$ cat src/rtl/muldiv_pkg.sv
// Shared types and constants for the multi-cycle divide sequencer.
package muldiv_pkg;

    localparam int unsigned XLEN = 32;

    localparam logic [2:0] F3_DIV  = 3'b100;
    localparam logic [2:0] F3_DIVU = 3'b101;
    localparam logic [2:0] F3_REM  = 3'b110;
    localparam logic [2:0] F3_REMU = 3'b111;

    typedef enum logic [1:0] {IDLE, CALC, FIX, DONE} div_state_e;

endpackage

$ cat src/rtl/div_step.sv
// One restoring shift-subtract iteration on {rem, quo}; purely combinational.
module div_step
    import muldiv_pkg::*;
#(
    parameter int unsigned WIDTH = 32
) (
    input  logic [WIDTH:0]   rem_in,
    input  logic [WIDTH-1:0] quo_in,
    input  logic [WIDTH-1:0] divisor,
    output logic [WIDTH:0]   rem_out,
    output logic [WIDTH-1:0] quo_out
);

    logic [WIDTH+1:0] shifted;
    logic [WIDTH+1:0] diff;

    always_comb begin
        shifted = {rem_in, quo_in[WIDTH-1]};
        diff    = shifted - {2'b00, divisor};
        // Sign bit clear means the trial subtract fits: keep it and set the quotient bit.
        if (!diff[WIDTH+1]) begin
            rem_out = diff[WIDTH:0];
            quo_out = {quo_in[WIDTH-2:0], 1'b1};
        end else begin
            rem_out = shifted[WIDTH:0];
            quo_out = {quo_in[WIDTH-2:0], 1'b0};
        end
    end

endmodule

$ cat src/rtl/div_sequencer.sv
// RV32M DIV/DIVU/REM/REMU sequencer: restoring divider, ITER_PER_CYCLE bits per cycle.
// Optional result cache enabled by defining DIV_SEQUENCER_CACHE_EN.
module div_sequencer
    import muldiv_pkg::*;
#(
    parameter int unsigned XLEN           = 32,
    parameter int unsigned ITER_PER_CYCLE = 1
) (
    input  logic            clk,
    input  logic            rst_n,
    input  logic            req_valid,
    output logic            req_ready,
    input  logic [2:0]      func3,
    input  logic [XLEN-1:0] operand1,
    input  logic [XLEN-1:0] operand2,
    input  logic            flush,
    output logic            resp_valid,
    input  logic            resp_ready,
    output logic [XLEN-1:0] resp_data,
    output logic            busy
);

    localparam int unsigned N  = XLEN / ITER_PER_CYCLE;
    localparam int unsigned CW = $clog2(N);

    div_state_e      state_q, state_d;
    logic [XLEN:0]   rem_q, rem_d, rem_step;
    logic [XLEN-1:0] quo_q, quo_d, quo_step;
    logic [XLEN-1:0] dvs_q, dvs_d;
    logic [XLEN-1:0] resp_data_q, resp_data_d;
    logic [CW-1:0]   count_q, count_d;
    logic            neg_quo_q, neg_quo_d, neg_rem_q, neg_rem_d, is_rem_q, is_rem_d;

    logic            op_signed, a_neg, b_neg, div_zero, overflow, special, cache_hit;
    logic            start, accept_calc;
    logic [XLEN-1:0] a_mag, b_mag, special_data, cache_data, quo_fix, rem_fix;

    assign op_signed    = ~func3[0];
    assign a_neg        = op_signed & operand1[XLEN-1];
    assign b_neg        = op_signed & operand2[XLEN-1];
    assign a_mag        = a_neg ? ~operand1 + 1'b1 : operand1;
    assign b_mag        = b_neg ? ~operand2 + 1'b1 : operand2;
    assign div_zero     = (operand2 == '0);
    assign overflow     = op_signed && (operand1 == {1'b1, {(XLEN-1){1'b0}}}) && (&operand2);
    assign special      = div_zero | overflow;
    // Both special cases return the dividend in one slot: rem for /0, quotient for overflow.
    assign special_data = func3[1] ? (div_zero ? operand1 : '0) : (div_zero ? '1 : operand1);

    assign start        = (state_q == IDLE) && req_valid && !flush;
    assign accept_calc  = start && !special && !cache_hit;

    assign quo_fix = neg_quo_q ? ~quo_q + 1'b1 : quo_q;
    assign rem_fix = neg_rem_q ? ~rem_q[XLEN-1:0] + 1'b1 : rem_q[XLEN-1:0];

    for (genvar i = 0; i < ITER_PER_CYCLE; i++) begin : g_step
        logic [XLEN:0]   rem_in, rem_out;
        logic [XLEN-1:0] quo_in, quo_out;
        if (i == 0) begin : g_first
            assign rem_in = rem_q;
            assign quo_in = quo_q;
        end else begin : g_next
            assign rem_in = g_step[i-1].rem_out;
            assign quo_in = g_step[i-1].quo_out;
        end
        div_step #(
            .WIDTH (XLEN)
        ) u_step (
            .rem_in  (rem_in),
            .quo_in  (quo_in),
            .divisor (dvs_q),
            .rem_out (rem_out),
            .quo_out (quo_out)
        );
    end
    assign rem_step = g_step[ITER_PER_CYCLE-1].rem_out;
    assign quo_step = g_step[ITER_PER_CYCLE-1].quo_out;

`ifdef DIV_SEQUENCER_CACHE_EN
    logic            cache_valid_q, cache_signed_q, req_signed_q;
    logic [XLEN-1:0] req_a_q, req_b_q, cache_a_q, cache_b_q, cache_quo_q, cache_rem_q;

    assign cache_hit  = cache_valid_q && (cache_a_q == operand1) && (cache_b_q == operand2)
                        && (cache_signed_q == op_signed);
    assign cache_data = func3[1] ? cache_rem_q : cache_quo_q;

    always_ff @(posedge clk or negedge rst_n) begin
        if (!rst_n) begin
            cache_valid_q  <= 1'b0;
            cache_signed_q <= 1'b0;
            req_signed_q   <= 1'b0;
            req_a_q        <= '0;
            req_b_q        <= '0;
            cache_a_q      <= '0;
            cache_b_q      <= '0;
            cache_quo_q    <= '0;
            cache_rem_q    <= '0;
        end else begin
            if (accept_calc) begin
                req_a_q      <= operand1;
                req_b_q      <= operand2;
                req_signed_q <= op_signed;
            end
            if (flush) begin
                cache_valid_q <= 1'b0;
            end else if (state_q == FIX) begin
                cache_valid_q  <= 1'b1;
                cache_a_q      <= req_a_q;
                cache_b_q      <= req_b_q;
                cache_signed_q <= req_signed_q;
                cache_quo_q    <= quo_fix;
                cache_rem_q    <= rem_fix;
            end
        end
    end
`else
    assign cache_hit  = 1'b0;
    assign cache_data = '0;
`endif

    always_comb begin
        state_d     = state_q;
        rem_d       = rem_q;
        quo_d       = quo_q;
        dvs_d       = dvs_q;
        count_d     = count_q;
        neg_quo_d   = neg_quo_q;
        neg_rem_d   = neg_rem_q;
        is_rem_d    = is_rem_q;
        resp_data_d = resp_data_q;
        unique case (state_q)
            IDLE: begin
                if (start && special) begin
                    resp_data_d = special_data;
                    state_d     = DONE;
                end else if (start && cache_hit) begin
                    resp_data_d = cache_data;
                    state_d     = DONE;
                end else if (accept_calc) begin
                    rem_d     = '0;
                    quo_d     = a_mag;
                    dvs_d     = b_mag;
                    neg_quo_d = a_neg ^ b_neg;
                    neg_rem_d = a_neg;
                    is_rem_d  = func3[1];
                    count_d   = CW'(N - 1);
                    state_d   = CALC;
                end
            end
            CALC: begin
                rem_d   = rem_step;
                quo_d   = quo_step;
                count_d = count_q - 1'b1;
                if (count_q == '0) state_d = FIX;
            end
            FIX: begin
                resp_data_d = is_rem_q ? rem_fix : quo_fix;
                state_d     = DONE;
            end
            DONE: begin
                if (resp_ready) state_d = IDLE;
            end
        endcase
        if (flush) state_d = IDLE;
    end

    always_ff @(posedge clk or negedge rst_n) begin
        if (!rst_n) begin
            state_q     <= IDLE;
            rem_q       <= '0;
            quo_q       <= '0;
            dvs_q       <= '0;
            count_q     <= '0;
            neg_quo_q   <= 1'b0;
            neg_rem_q   <= 1'b0;
            is_rem_q    <= 1'b0;
            resp_data_q <= '0;
        end else begin
            state_q     <= state_d;
            rem_q       <= rem_d;
            quo_q       <= quo_d;
            dvs_q       <= dvs_d;
            count_q     <= count_d;
            neg_quo_q   <= neg_quo_d;
            neg_rem_q   <= neg_rem_d;
            is_rem_q    <= is_rem_d;
            resp_data_q <= resp_data_d;
        end
    end

    assign req_ready  = (state_q == IDLE);
    assign busy       = (state_q != IDLE);
    assign resp_valid = (state_q == DONE);
    assign resp_data  = resp_data_q;

endmodule
$ cat config.mk
export PLATFORM = asap7
export DESIGN_NAME = div_sequencer
export DESIGN_NICKNAME = d
export VERILOG_FILES = /design/src/rtl/muldiv_pkg.sv /design/src/rtl/div_step.sv /design/src/rtl/div_sequencer.sv
export SDC_FILE = /design/constraint.sdc
export NUM_CORES = 1
export LEC_CHECK = 0
export BUFFER_PORTS_ARGS = -buffer_cell BUFx2_ASAP7_75t_R
export CAP_MARGIN = 20
export CORE_MARGIN = 1
export CORE_UTILIZATION = 50
export CORNER = BC
export CTS_BUF_LIST = BUFx16f_ASAP7_75t_R
export DETAILED_ROUTE_END_ITERATION = 10
export GPL_ROUTABILITY_DRIVEN = 0
export PLACE_DENSITY = 0.66
export SYNTH_ARGS = -nofsm -noshare
export SYNTH_HDL_FRONTEND = slang
export SYNTH_SLANG_ARGS = --single-unit
$ cat constraint.sdc
# times in ps, capacitances in fF
create_clock -name clk -period 430 [get_ports clk]
set_input_delay 64.5 -clock clk [delete_from_list [all_inputs] [get_ports clk]]
set_output_delay 64.5 -clock clk [all_outputs]
set_load 1 [all_outputs]
==> results of run 1 <==
[worst max-delay path, delay by kind of cell, from the launching register on]
kind | cells | cell delay, ps
simple gates | 3 | 55
compound gates | 6 | 165
flops | 1 | 50
fa+ha+maj | 3 | 66
buf+inv | 2 | 42
[flip-flops by register name (all words and copies together) (netlist names)]
name           flops
g_step.rem_in     33
g_step.quo_in     32
state_q            2
resp_data         32
count_q            5
is_rem_q           1
neg_quo_q          1
neg_rem_q          1
dvs_q             32
[per-layer routing]
layer / vias up / part of all wire [%] / global-route usage [%]
M2: 8211 / 37 / 28.0
M3: 891 / 51 / 24.9
M1: 5391 / - / -
M7: - / 0 / 0
M5: 0 / 1.5 / 2.07
M6: 0 / 0 / 0
M4: 53 / 10 / 2.77
[path summary, 6_finish.rpt]
check                                        to                 start  slack (ps)  cells past startpoint
setup / recovery           g_step[0].rem_in[29]              dvs_q[0]          28                     14
hold / removal                         dvs_q[0]           operand2[0]          35                      2
setup reg to reg           g_step[0].rem_in[29]              dvs_q[0]          28                     14
hold reg to reg            g_step[0].quo_in[11]  g_step[0].quo_in[11]          46                      1
max in group asynchronous              is_rem_q                 rst_n         288                      2
min in group asynchronous         resp_data[21]                 rst_n          36                      1
[synth_stat cells (15+ instances only)]
cell type,number
AO21x1,172
DFFASRHQNx1,139
XNOR2x2,107
INVx1,98
OA21x2,98
NAND2x1,91
AND2x2,85
BUFx2,79
OA211x2,77
OR3x1,75
AND3x1,57
XOR2x2,53
OAI21x1,46
AOI21x1,44
AO32x1,35
OR2x2,33
MAJx2,24
AND4x1,23
BUFx3,15
[through the flow]
step	area (um^2)	setup WS [ps]	std cells	total power, mW
finish	206	28.2	1799	2.70
global route	206	18.0	1799	2.79
CTS	206	30.1	1799	2.70
detailed placement	200	17.7	1767	2.10
global placement	200	17.5	1767	2.09
floorplan	192	65.5	1584	1.89
[power groups by stage]
stage,Combinational (mW),Sequential (mW),Clock (mW)
2_1_floorplan,1.15,0.747,0
3_3_place_gp,1.29,0.800,0
3_5_place_dp,1.30,0.801,0
4_1_cts,1.30,0.794,0.607
5_1_grt,1.36,0.805,0.622
6_report,1.30,0.794,0.603
[area by class of cell]
class                      instances  area [um^2]
multi-input combinational       1108          122
clock buffer                      17         5.45
inverter                         101         4.46
tap                              142         4.14
fill                            2066          162
tie                              139         6.08
sequential                       139         52.7
clock inverter                    15        0.875
timing repair buffer             138         11.1
[cells by family after synthesis]
logic type                 synth area share, %
AOI/OAI and AO/OA                         29.2
xor gates and xnor gates                  13.9
adders and majority gates                 1.80
buffers and inverters                     6.40
DFF                                       28.3
other                                   0.0235
and+or+nand+nor                           20.4
==> flow_summary.yaml, run 1 <==
critical_path:
  critical_path_peak_fanout: 19
  cp_data_required_time_ps: 470
  cp-end-kind: "flop"
  cpMaxStageDelayCell: "DFFASRHQNx1"
  timing.critical_path.from_type: "flop"
  timing.critical_path.cells: "INVx1, AND2x2, FAx1, MAJx2, MAJx2, AO221x1, AO21x1, AOI21x1, OAI21x1, AO221x1, NOR2x2, BUFx3, AO32x1, OR3x1"
  cp_data_arrival_time_ps: 442
  critPathKind: "reg2reg"
  cpPeakStageDelay_ps: 50
placed_design:
  dp_hpwl_um: 3350
  portBuffers: 105
synth:
  async_reset_ff_share_pct: 100
  synth_top_area_share_pct: 28.3
  syn_avg_cell_area_um2: 0.129
  yosys.cell_types.count: 49
  mapped_cell_area_um2: 186
  synth-seq-cells: 139
  yosys-top-cells-area: "DFFASRHQNx1, XNOR2x2, AO21x1, OA21x2, OA211x2"
  yosysWarningCount: 1
  syn-instance-count: 1446
  synth_flop_cell: "DFFASRHQNx1"
  ys_seq_area_share_pct: 28.3
  yosys.area.top_type: "DFFASRHQNx1"
floorplan:
  initial_utilization_pct: 50.5
  die_width_um: 21.3
  area_of_the_core_region_um2: 369
  site_rows: 71
  dieArea_um2: 453
  die_height_um: 21.3
  num_io_pins: 107
sta:
  finClkSkew_ps: 5.26
  unrepaired_setup_endpoints_after_global_routing: "no"
  timing.slew.headroom_pct: 43.9
  slew_viol_final: 0
  finalHoldWorstSlack_ps: 34.6
  setup_total_negative_slack_ps: 0
  timing.fmax_mhz: 2490
  timing.final.setup_violations: 0
  period_needed_ps: 402
  part_of_the_cycle_the_worst_path_needs_pct: 93.4
  tightest_slew_ps: 179
  final-hold-violation-count: 0
routing:
  drt_first_iter_violations: 385
  wirelength_um: 4470
  detail_route.drc_violations: 0
  wl_per_cell_um: 2.49
  vias_after_detailed_routing: 14500
  m3_length_um: 2280
  routed_length_on_m2_um: 1680
  ant_nets: 0
  routed-wl-m4_um: 446
  drt_pre_antenna_iters: 4
  detail_route.vias_per_cell: 8.09
global_route:
  grt_util_all_layers_pct: 11.9
  via_count_of_the_first_global_routing_pass: 13100
  grt_first_pass_wirelength_um: 6920
  grt_start_max_net_pins: 57
  grt_overflow_total: 0
cells_and_area:
  share_of_the_core_filled_with_cells_pct: 56.0
  n_antenna_cell: 0
  final_common_cell: "AO21x1"
  final_layout_size_suffix_gt1_share_pct: 40.3
  synthToLayoutAreaGrowth_pct: 10.8
  final_cell_mix: "AO21x1, DFFASRHQNx1, TIEHIx1"
  num-nets-final: 1717
clock_network:
  clock_latency_ps: 49
  post-cts-setup-buffer-count: 0
  cts_sinks: 139
  cts_bufs_inserted: 17
  cts-hold-fix-buffers: 0
  cts_repair_resize_count: 0
  clock_tree_from_tritoncts: "built"
  cts-root-buf: "BUFx16f"
  htree_levels: 4
  clock_path_buffers: 2
  clk_transition_reported_paths_ps: 9
flow_run:
  max_cap_violations: 0
pwr:
  leakagePower_nw: 129
  clkPwrFrac_pct: 22.3
  cellInternalPower_mw: 1.74
  netSwitchingFraction_pct: 35.5
  p_switching_uw: 960
  power.sequential.fraction_pct: 29.4
  worst_ir_drop_on_vdd_mv: 4.61
  power_per_cell_area_nw_per_um2: 13100
  combPwrFrac_pct: 48.3
min_path:
  hold_path.class: "in2reg"
outcome:
  outcome: "finished, final reports clean"
(Power assumes the default switching activity.)
==> inputs of run 2 (changes only) <==
--- a/config.mk
+++ b/config.mk
@@ -14,6 +14,9 @@
 export DETAILED_ROUTE_END_ITERATION = 10
 export GPL_ROUTABILITY_DRIVEN = 0
 export PLACE_DENSITY = 0.66
+export SLEW_MARGIN = 20
 export SYNTH_ARGS = -nofsm -noshare
 export SYNTH_HDL_FRONTEND = slang
+export SYNTH_HIERARCHICAL = 1
+export SYNTH_MINIMUM_KEEP_SIZE = 0
 export SYNTH_SLANG_ARGS = --single-unit
==> flow_summary.yaml, run 2 <==
sta:
  timing.fmax_mhz: 2600
  slew_viol_final: 0
  part_of_the_cycle_the_worst_path_needs_pct: 89.5
  setup_total_negative_slack_ps: 0
  tightest_slew_ps: 180
  timing.final.setup_violations: 0
  finClkSkew_ps: 7.30
  timing.slew.headroom_pct: 43.8
  final-hold-violation-count: 0
  period_needed_ps: 385
  unrepaired_setup_endpoints_after_global_routing: "no"
pwr:
  worst_ir_drop_on_vdd_mv: 7.24
  power.sequential.fraction_pct: 22.2
  power_per_cell_area_nw_per_um2: 16100
  leakagePower_nw: 139
  combPwrFrac_pct: 61.3
  cellInternalPower_mw: 2.21
  clkPwrFrac_pct: 16.5
  p_switching_mw: 1.54
  total_chip_power_mw: 3.75
  netSwitchingFraction_pct: 41.2
critical_path:
  critPathKind: "reg2reg"
  timing.critical_path.from_type: "flop"
  cp_data_required_time_ps: 471
  crit-reg2reg-launch: "g_step[0].rem_in[3]"
  worstRegToRegCells: 12
  cp_data_arrival_time_ps: 426
  cp-end-kind: "flop"
  critical_path_peak_fanout: 23
  r2r_slack_ps: 45
  reg2reg_to: "g_step[0].rem_in[12]"
floorplan:
  num_io_pins: 107
  die_width_um: 22.9
  initial_utilization_pct: 50.3
  area_of_the_core_region_um2: 433
  die_height_um: 22.9
  dieArea_um2: 523
  site_rows: 77
cells_and_area:
  num-fill-cells: 2439
  max_reg_flops: 33
  final_common_cell: "INVx1"
  ff_latch_area_um2: 52.7
  final_cell_mix: "INVx1, DFFASRHQNx1, TIEHIx1"
  num-nets-final: 1939
  n_antenna_cell: 0
  multiInputGateArea_um2: 144
  synthToLayoutAreaGrowth_pct: 7.22
  final_layout_size_suffix_gt1_share_pct: 32.7
clock_network:
  cts-hold-fix-buffers: 0
  cts-root-buf: "BUFx16f"
  htree_levels: 4
  clock_path_buffers: 2
  cts_bufs_inserted: 17
  cts_sinks: 139
  clock_tree_from_tritoncts: "built"
  clock_latency_ps: 52
  cts_repair_resize_count: 0
  post-cts-setup-buffer-count: 0
  clk_transition_reported_paths_ps: 9
global_route:
  via_count_of_the_first_global_routing_pass: 15300
  grt_overflow_total: 0
  grt_util_all_layers_pct: 12.6
  grt_start_max_net_pins: 105
  grt_first_pass_wirelength_um: 8400
synth:
  synth_flop_cell: "DFFASRHQNx1"
  syn-instance-count: 1729
  async_reset_ff_share_pct: 100
  synth_top_area_share_pct: 24.2
  syn_avg_cell_area_um2: 0.126
  yosys-top-cells-area: "DFFASRHQNx1, XNOR2x2, AO21x1, OR3x1, BUFx2"
  ys_seq_area_share_pct: 24.2
  netlist_top_cells_count: "INVx1, BUFx2, DFFASRHQNx1"
  synth-seq-cells: 139
  yosysWarningCount: 33
  yosys.cell_types.count: 44
  yosysMostFrequentCell: "INVx1"
  mapped_cell_area_um2: 218
  yosys.area.top_type: "DFFASRHQNx1"
outcome:
  outcome: "finished, final reports clean"
flow_run:
  max_cap_violations: 0
routing:
  ant_nets: 0
  detail_route.drc_violations: 0
  vias_after_detailed_routing: 17400
  drt_first_iter_violations: 439
  detail_route.vias_per_cell: 8.57
  wl_per_cell_um: 2.75
  drt_pre_antenna_iters: 6
  wirelength_um: 5580
min_path:
  hold_path.class: "in2async"
placed_design:
  portBuffers: 105
  dp_hpwl_um: 4240
[run 2: changes by cell type after synthesis, moves of 21 or more]
cell     change
XNOR2x1     +27
INVx1       +99
AND3x1      +45
BUFx2       +60
OR3x1       +43
NAND2x1     -35
AND5x1      +21
AO221x1     +23
AO21x1      -37
OA211x2     -45
AO31x2      +33
AND4x1      +58
[run 2: logic make-up after synthesis]
family,count (synthesis),share of synthesized area (%)
buf+inv,355,9.60
fa+ha+maj,21,1.30
flops,139,24.2
xor+xnor,174,13.0
compound gates,491,28.2
simple gates,548,23.7
other cells,1,0.0201
[run 2: per-stage QoR]
step	instance area (um^2)	utilization, %	hold WS, ps	std cells	worst slack [ps]
final	234	53.9	23.9	2033	45.2
after CTS	233	53.8	23.4	2032	46.9
after global placement	227	52.3	39.9	2000	56.9
after detailed placement	227	52.3	39.8	2000	55.3
after global routing	234	53.9	20.4	2033	33.9
after floorplan	224	-	38.1	1867	96.6
[run 2: power by group through the flow]
stage / logic (mW) / registers, mW / clock network (mW)
global route: 2.39 / 0.840 / 0.641
finish: 2.30 / 0.831 / 0.620
CTS: 2.29 / 0.829 / 0.622
detailed placement: 2.28 / 0.837 / 0
floorplan: 2.08 / 0.781 / 0
global placement: 2.26 / 0.835 / 0
[run 2: worst max-delay path by stage]
stage	start	to	slack, ps	cells past startpoint
after floorplan	g_step[0].rem_in[11]	g_step[0].rem_in[4]	97	12
after global placement	g_step[0].rem_in[3]	g_step[0].rem_in[17]	57	12
after detailed placement	g_step[0].rem_in[3]	g_step[0].rem_in[20]	55	12
after CTS	g_step[0].rem_in[3]	g_step[0].rem_in[20]	47	12
after global routing	g_step[0].rem_in[3]	g_step[0].rem_in[20]	34	12
final	g_step[0].rem_in[3]	g_step[0].rem_in[12]	45	12
[run 2: worst max-delay path: stages, from the launching register on]
cell and delay [ps]:
DFFASRHQNx1 53, INVx1 29, XNOR2x1 25, OA211x2 30
OA31x2 24, OA211x2 24, OA21x2 22, OA211x2 27
OA21x2 40, BUFx6f 28, OR3x1 24, XNOR2x1 15
AO32x1 24
[run 2: final cells by class]
cell class | instances | share of cell area, %
clock buffer | 17 | 2.33
clock inverter | 15 | 0.437
multi-input combinational | 1234 | 61.7
inverter | 197 | 3.69
tap | 154 | 1.92
sequential | 139 | 22.6
tie | 139 | 2.60
timing repair buffer | 138 | 4.72
[run 2: layer usage]
layer / routed length [um] / global-route usage (%) / share of wire [%] / vias up
M7: 0 / 0 / 0 / -
M6: 0 / 0 / 0 / 0
M5: 99 / 2.27 / 1.8 / 0
M4: 646 / 3.65 / 12 / 103
M3: 2740 / 25.2 / 49 / 1234
M2: 2090 / 30.5 / 38 / 9769
M1: - / - / - / 6312
==> inputs of run 3 (changes only) <==
--- a/config.mk
+++ b/config.mk
@@ -5,6 +5,7 @@
 export SDC_FILE = /design/constraint.sdc
 export NUM_CORES = 1
 export LEC_CHECK = 0
+export ABC_AREA = 1
 export BUFFER_PORTS_ARGS = -buffer_cell BUFx2_ASAP7_75t_R
 export CAP_MARGIN = 20
 export CORE_MARGIN = 1
==> flow_summary.yaml, run 3 <==
cells_and_area:
  final_common_cell: "INVx1"
  max_reg_flops: 33
  post-route-cell-area_um2: 259
  synthToLayoutAreaGrowth_pct: 8.19
  post_layout_nonfiller_instances: 2475
  ff_latch_area_um2: 52.7
  share_of_the_core_filled_with_cells_pct: 54.9
  final_layout_size_suffix_gt1_share_pct: 22.5
  multiInputGateArea_um2: 162
  n_antenna_cell: 0
  final_cell_mix: "INVx1, NAND2x1, OAI21x1"
  num-fill-cells: 2659
  num-nets-final: 2375
synth:
  netlist_top_cells_count: "INVx1, NAND2x1, OAI21x1"
  syn_avg_cell_area_um2: 0.113
  yosysMostFrequentCell: "INVx1"
  synth-seq-cells: 139
  ys_seq_area_share_pct: 22.0
  synth_flop_cell: "DFFASRHQNx1"
  yosys.cell_types.count: 40
  syn-instance-count: 2120
  yosys-top-cells-area: "DFFASRHQNx1, OAI21x1, NAND2x1, NOR2x1, AOI21x1"
  async_reset_ff_share_pct: 100
  yosys.area.top_type: "DFFASRHQNx1"
  yosysWarningCount: 33
  synth_top_area_share_pct: 22.0
  mapped_cell_area_um2: 239
sta:
  timing.final.setup_violations: 0
  finClkSkew_ps: 9.03
  finalHoldWorstSlack_ps: 28.8
  setup_total_negative_slack_ps: 0
  timing.final.ws_setup_ps: 63.4
  timing.fmax_mhz: 2730
  tightest_slew_ps: 188
  timing.slew.headroom_pct: 41.1
  part_of_the_cycle_the_worst_path_needs_pct: 85.3
  unrepaired_setup_endpoints_after_global_routing: "no"
  period_needed_ps: 367
  slew_viol_final: 0
  final-hold-violation-count: 0
critical_path:
  cp_data_arrival_time_ps: 400
  r2r_slack_ps: 63
  critPathKind: "reg2reg"
  worstRegToRegCells: 13
  cp-end-kind: "flop"
  crit-reg2reg-launch: "g_step[0].rem_in[27]"
  cp_data_required_time_ps: 463
  reg2reg_to: "g_step[0].rem_in[25]"
  critical_path_peak_fanout: 30
  timing.critical_path.from_type: "flop"
placed_design:
  portBuffers: 105
  dp.cells: 2443
  placed_area_um2: 252
  dp_hpwl_um: 4530
  pre_cts_ws_ps: 71.5
routing:
  wl_per_cell_um: 2.24
  drt_first_iter_violations: 371
  ant_nets: 0
  vias_after_detailed_routing: 18300
  detail_route.drc_violations: 0
  detail_route.vias_per_cell: 7.39
  drt_pre_antenna_iters: 4
  wirelength_um: 5540
clock_network:
  cts_repair_resize_count: 0
  clock_latency_ps: 53
  cts-root-buf: "BUFx16f"
  clock_tree_from_tritoncts: "built"
  post-cts-setup-buffer-count: 0
  cts_sinks: 139
  htree_levels: 4
  clk_transition_reported_paths_ps: 10
  cts-hold-fix-buffers: 0
  clock_path_buffers: 2
  cts_bufs_inserted: 17
pwr:
  total_chip_power_mw: 4.47
  leakagePower_nw: 154
  worst_ir_drop_on_vdd_mv: 8.44
  power_per_cell_area_nw_per_um2: 17300
min_path:
  hold_path.class: "in2async"
global_route:
  grt_start_max_net_pins: 72
  grt_util_all_layers_pct: 12.1
  grt_first_pass_wirelength_um: 8610
  via_count_of_the_first_global_routing_pass: 16100
  grt_overflow_total: 0
floorplan:
  initial_utilization_pct: 50.8
  dieArea_um2: 570
  num_io_pins: 107
  site_rows: 80
  area_of_the_core_region_um2: 471
  die_height_um: 23.9
  die_width_um: 23.9
flow_run:
  max_cap_violations: 0
outcome:
  outcome: "finished, final reports clean"
run 3: where the power goes:
group	internal, mW	switching (mW)	total (mW)
Clock	0.380	0.252	0.632
Combinational	1.17	1.76	2.94
Sequential	0.712	0.186	0.898
Total	2.26	2.20	4.47
run 3: critical path, stage by stage (launching register included):
cell and delay, ps:
DFFASRHQNx1 54, INVx1 33, XOR2x2 38, NOR2x2 13, AND2x2 18, INVx2 9, NOR2x1 15, AND2x2 22
INVx2 6, OAI21x1 14, NOR2x2 17, NOR2x2 54, OAI21x1 23, AO22x1 19
run 3: cells by family (layout without fill, tap and decap cells):
kind of cell	Yosys count	after routing	synth area share (%)
other	1	139	0.0183
AOI/OAI and AO/OA	646	646	30.1
and+or+nand+nor	758	758	29.8
adders and majority gates	7	7	0.415
xor gates and xnor gates	110	110	7.38
DFF	139	139	22.0
buffers and inverters	459	516	10.2
run 3: final cells by class:
| cell class | count | share of cell area [%] |
|---|---|---|
| Clock buffer | 17 | 2.11 |
| Clock inverter | 15 | 0.620 |
| Inverter | 347 | 5.96 |
| Multi-Input combinational cell | 1521 | 62.6 |
| Sequential cell | 139 | 20.4 |
| Tap cell | 160 | 1.80 |
| Tie cell | 139 | 2.35 |
| Timing Repair Buffer | 137 | 4.20 |
run 3: metal layers:
layer	GRT usage (%)	vias up	wire [um]
M7	0	-	0
M6	0	0	0
M5	2.35	0	104
M4	2.70	74	578
M3	23.4	1073	2660
M2	30.5	10200	2200
M1	-	6974	-
run 3: worst max-delay path by stage:
stage / from / endpoint / slack [ps] / depth (start not counted)
finish: g_step[0].rem_in[27] / g_step[0].rem_in[25] / 63 / 13
global route: g_step[0].rem_in[23] / g_step[0].rem_in[25] / 52 / 12
CTS: g_step[0].rem_in[27] / g_step[0].rem_in[0] / 72 / 13
detailed placement: operand2[0] / g_step[0].quo_in[28] / 71 / 12
global placement: operand2[0] / g_step[0].quo_in[29] / 74 / 12
floorplan: g_step[0].rem_in[22] / g_step[0].rem_in[23] / 134 / 13
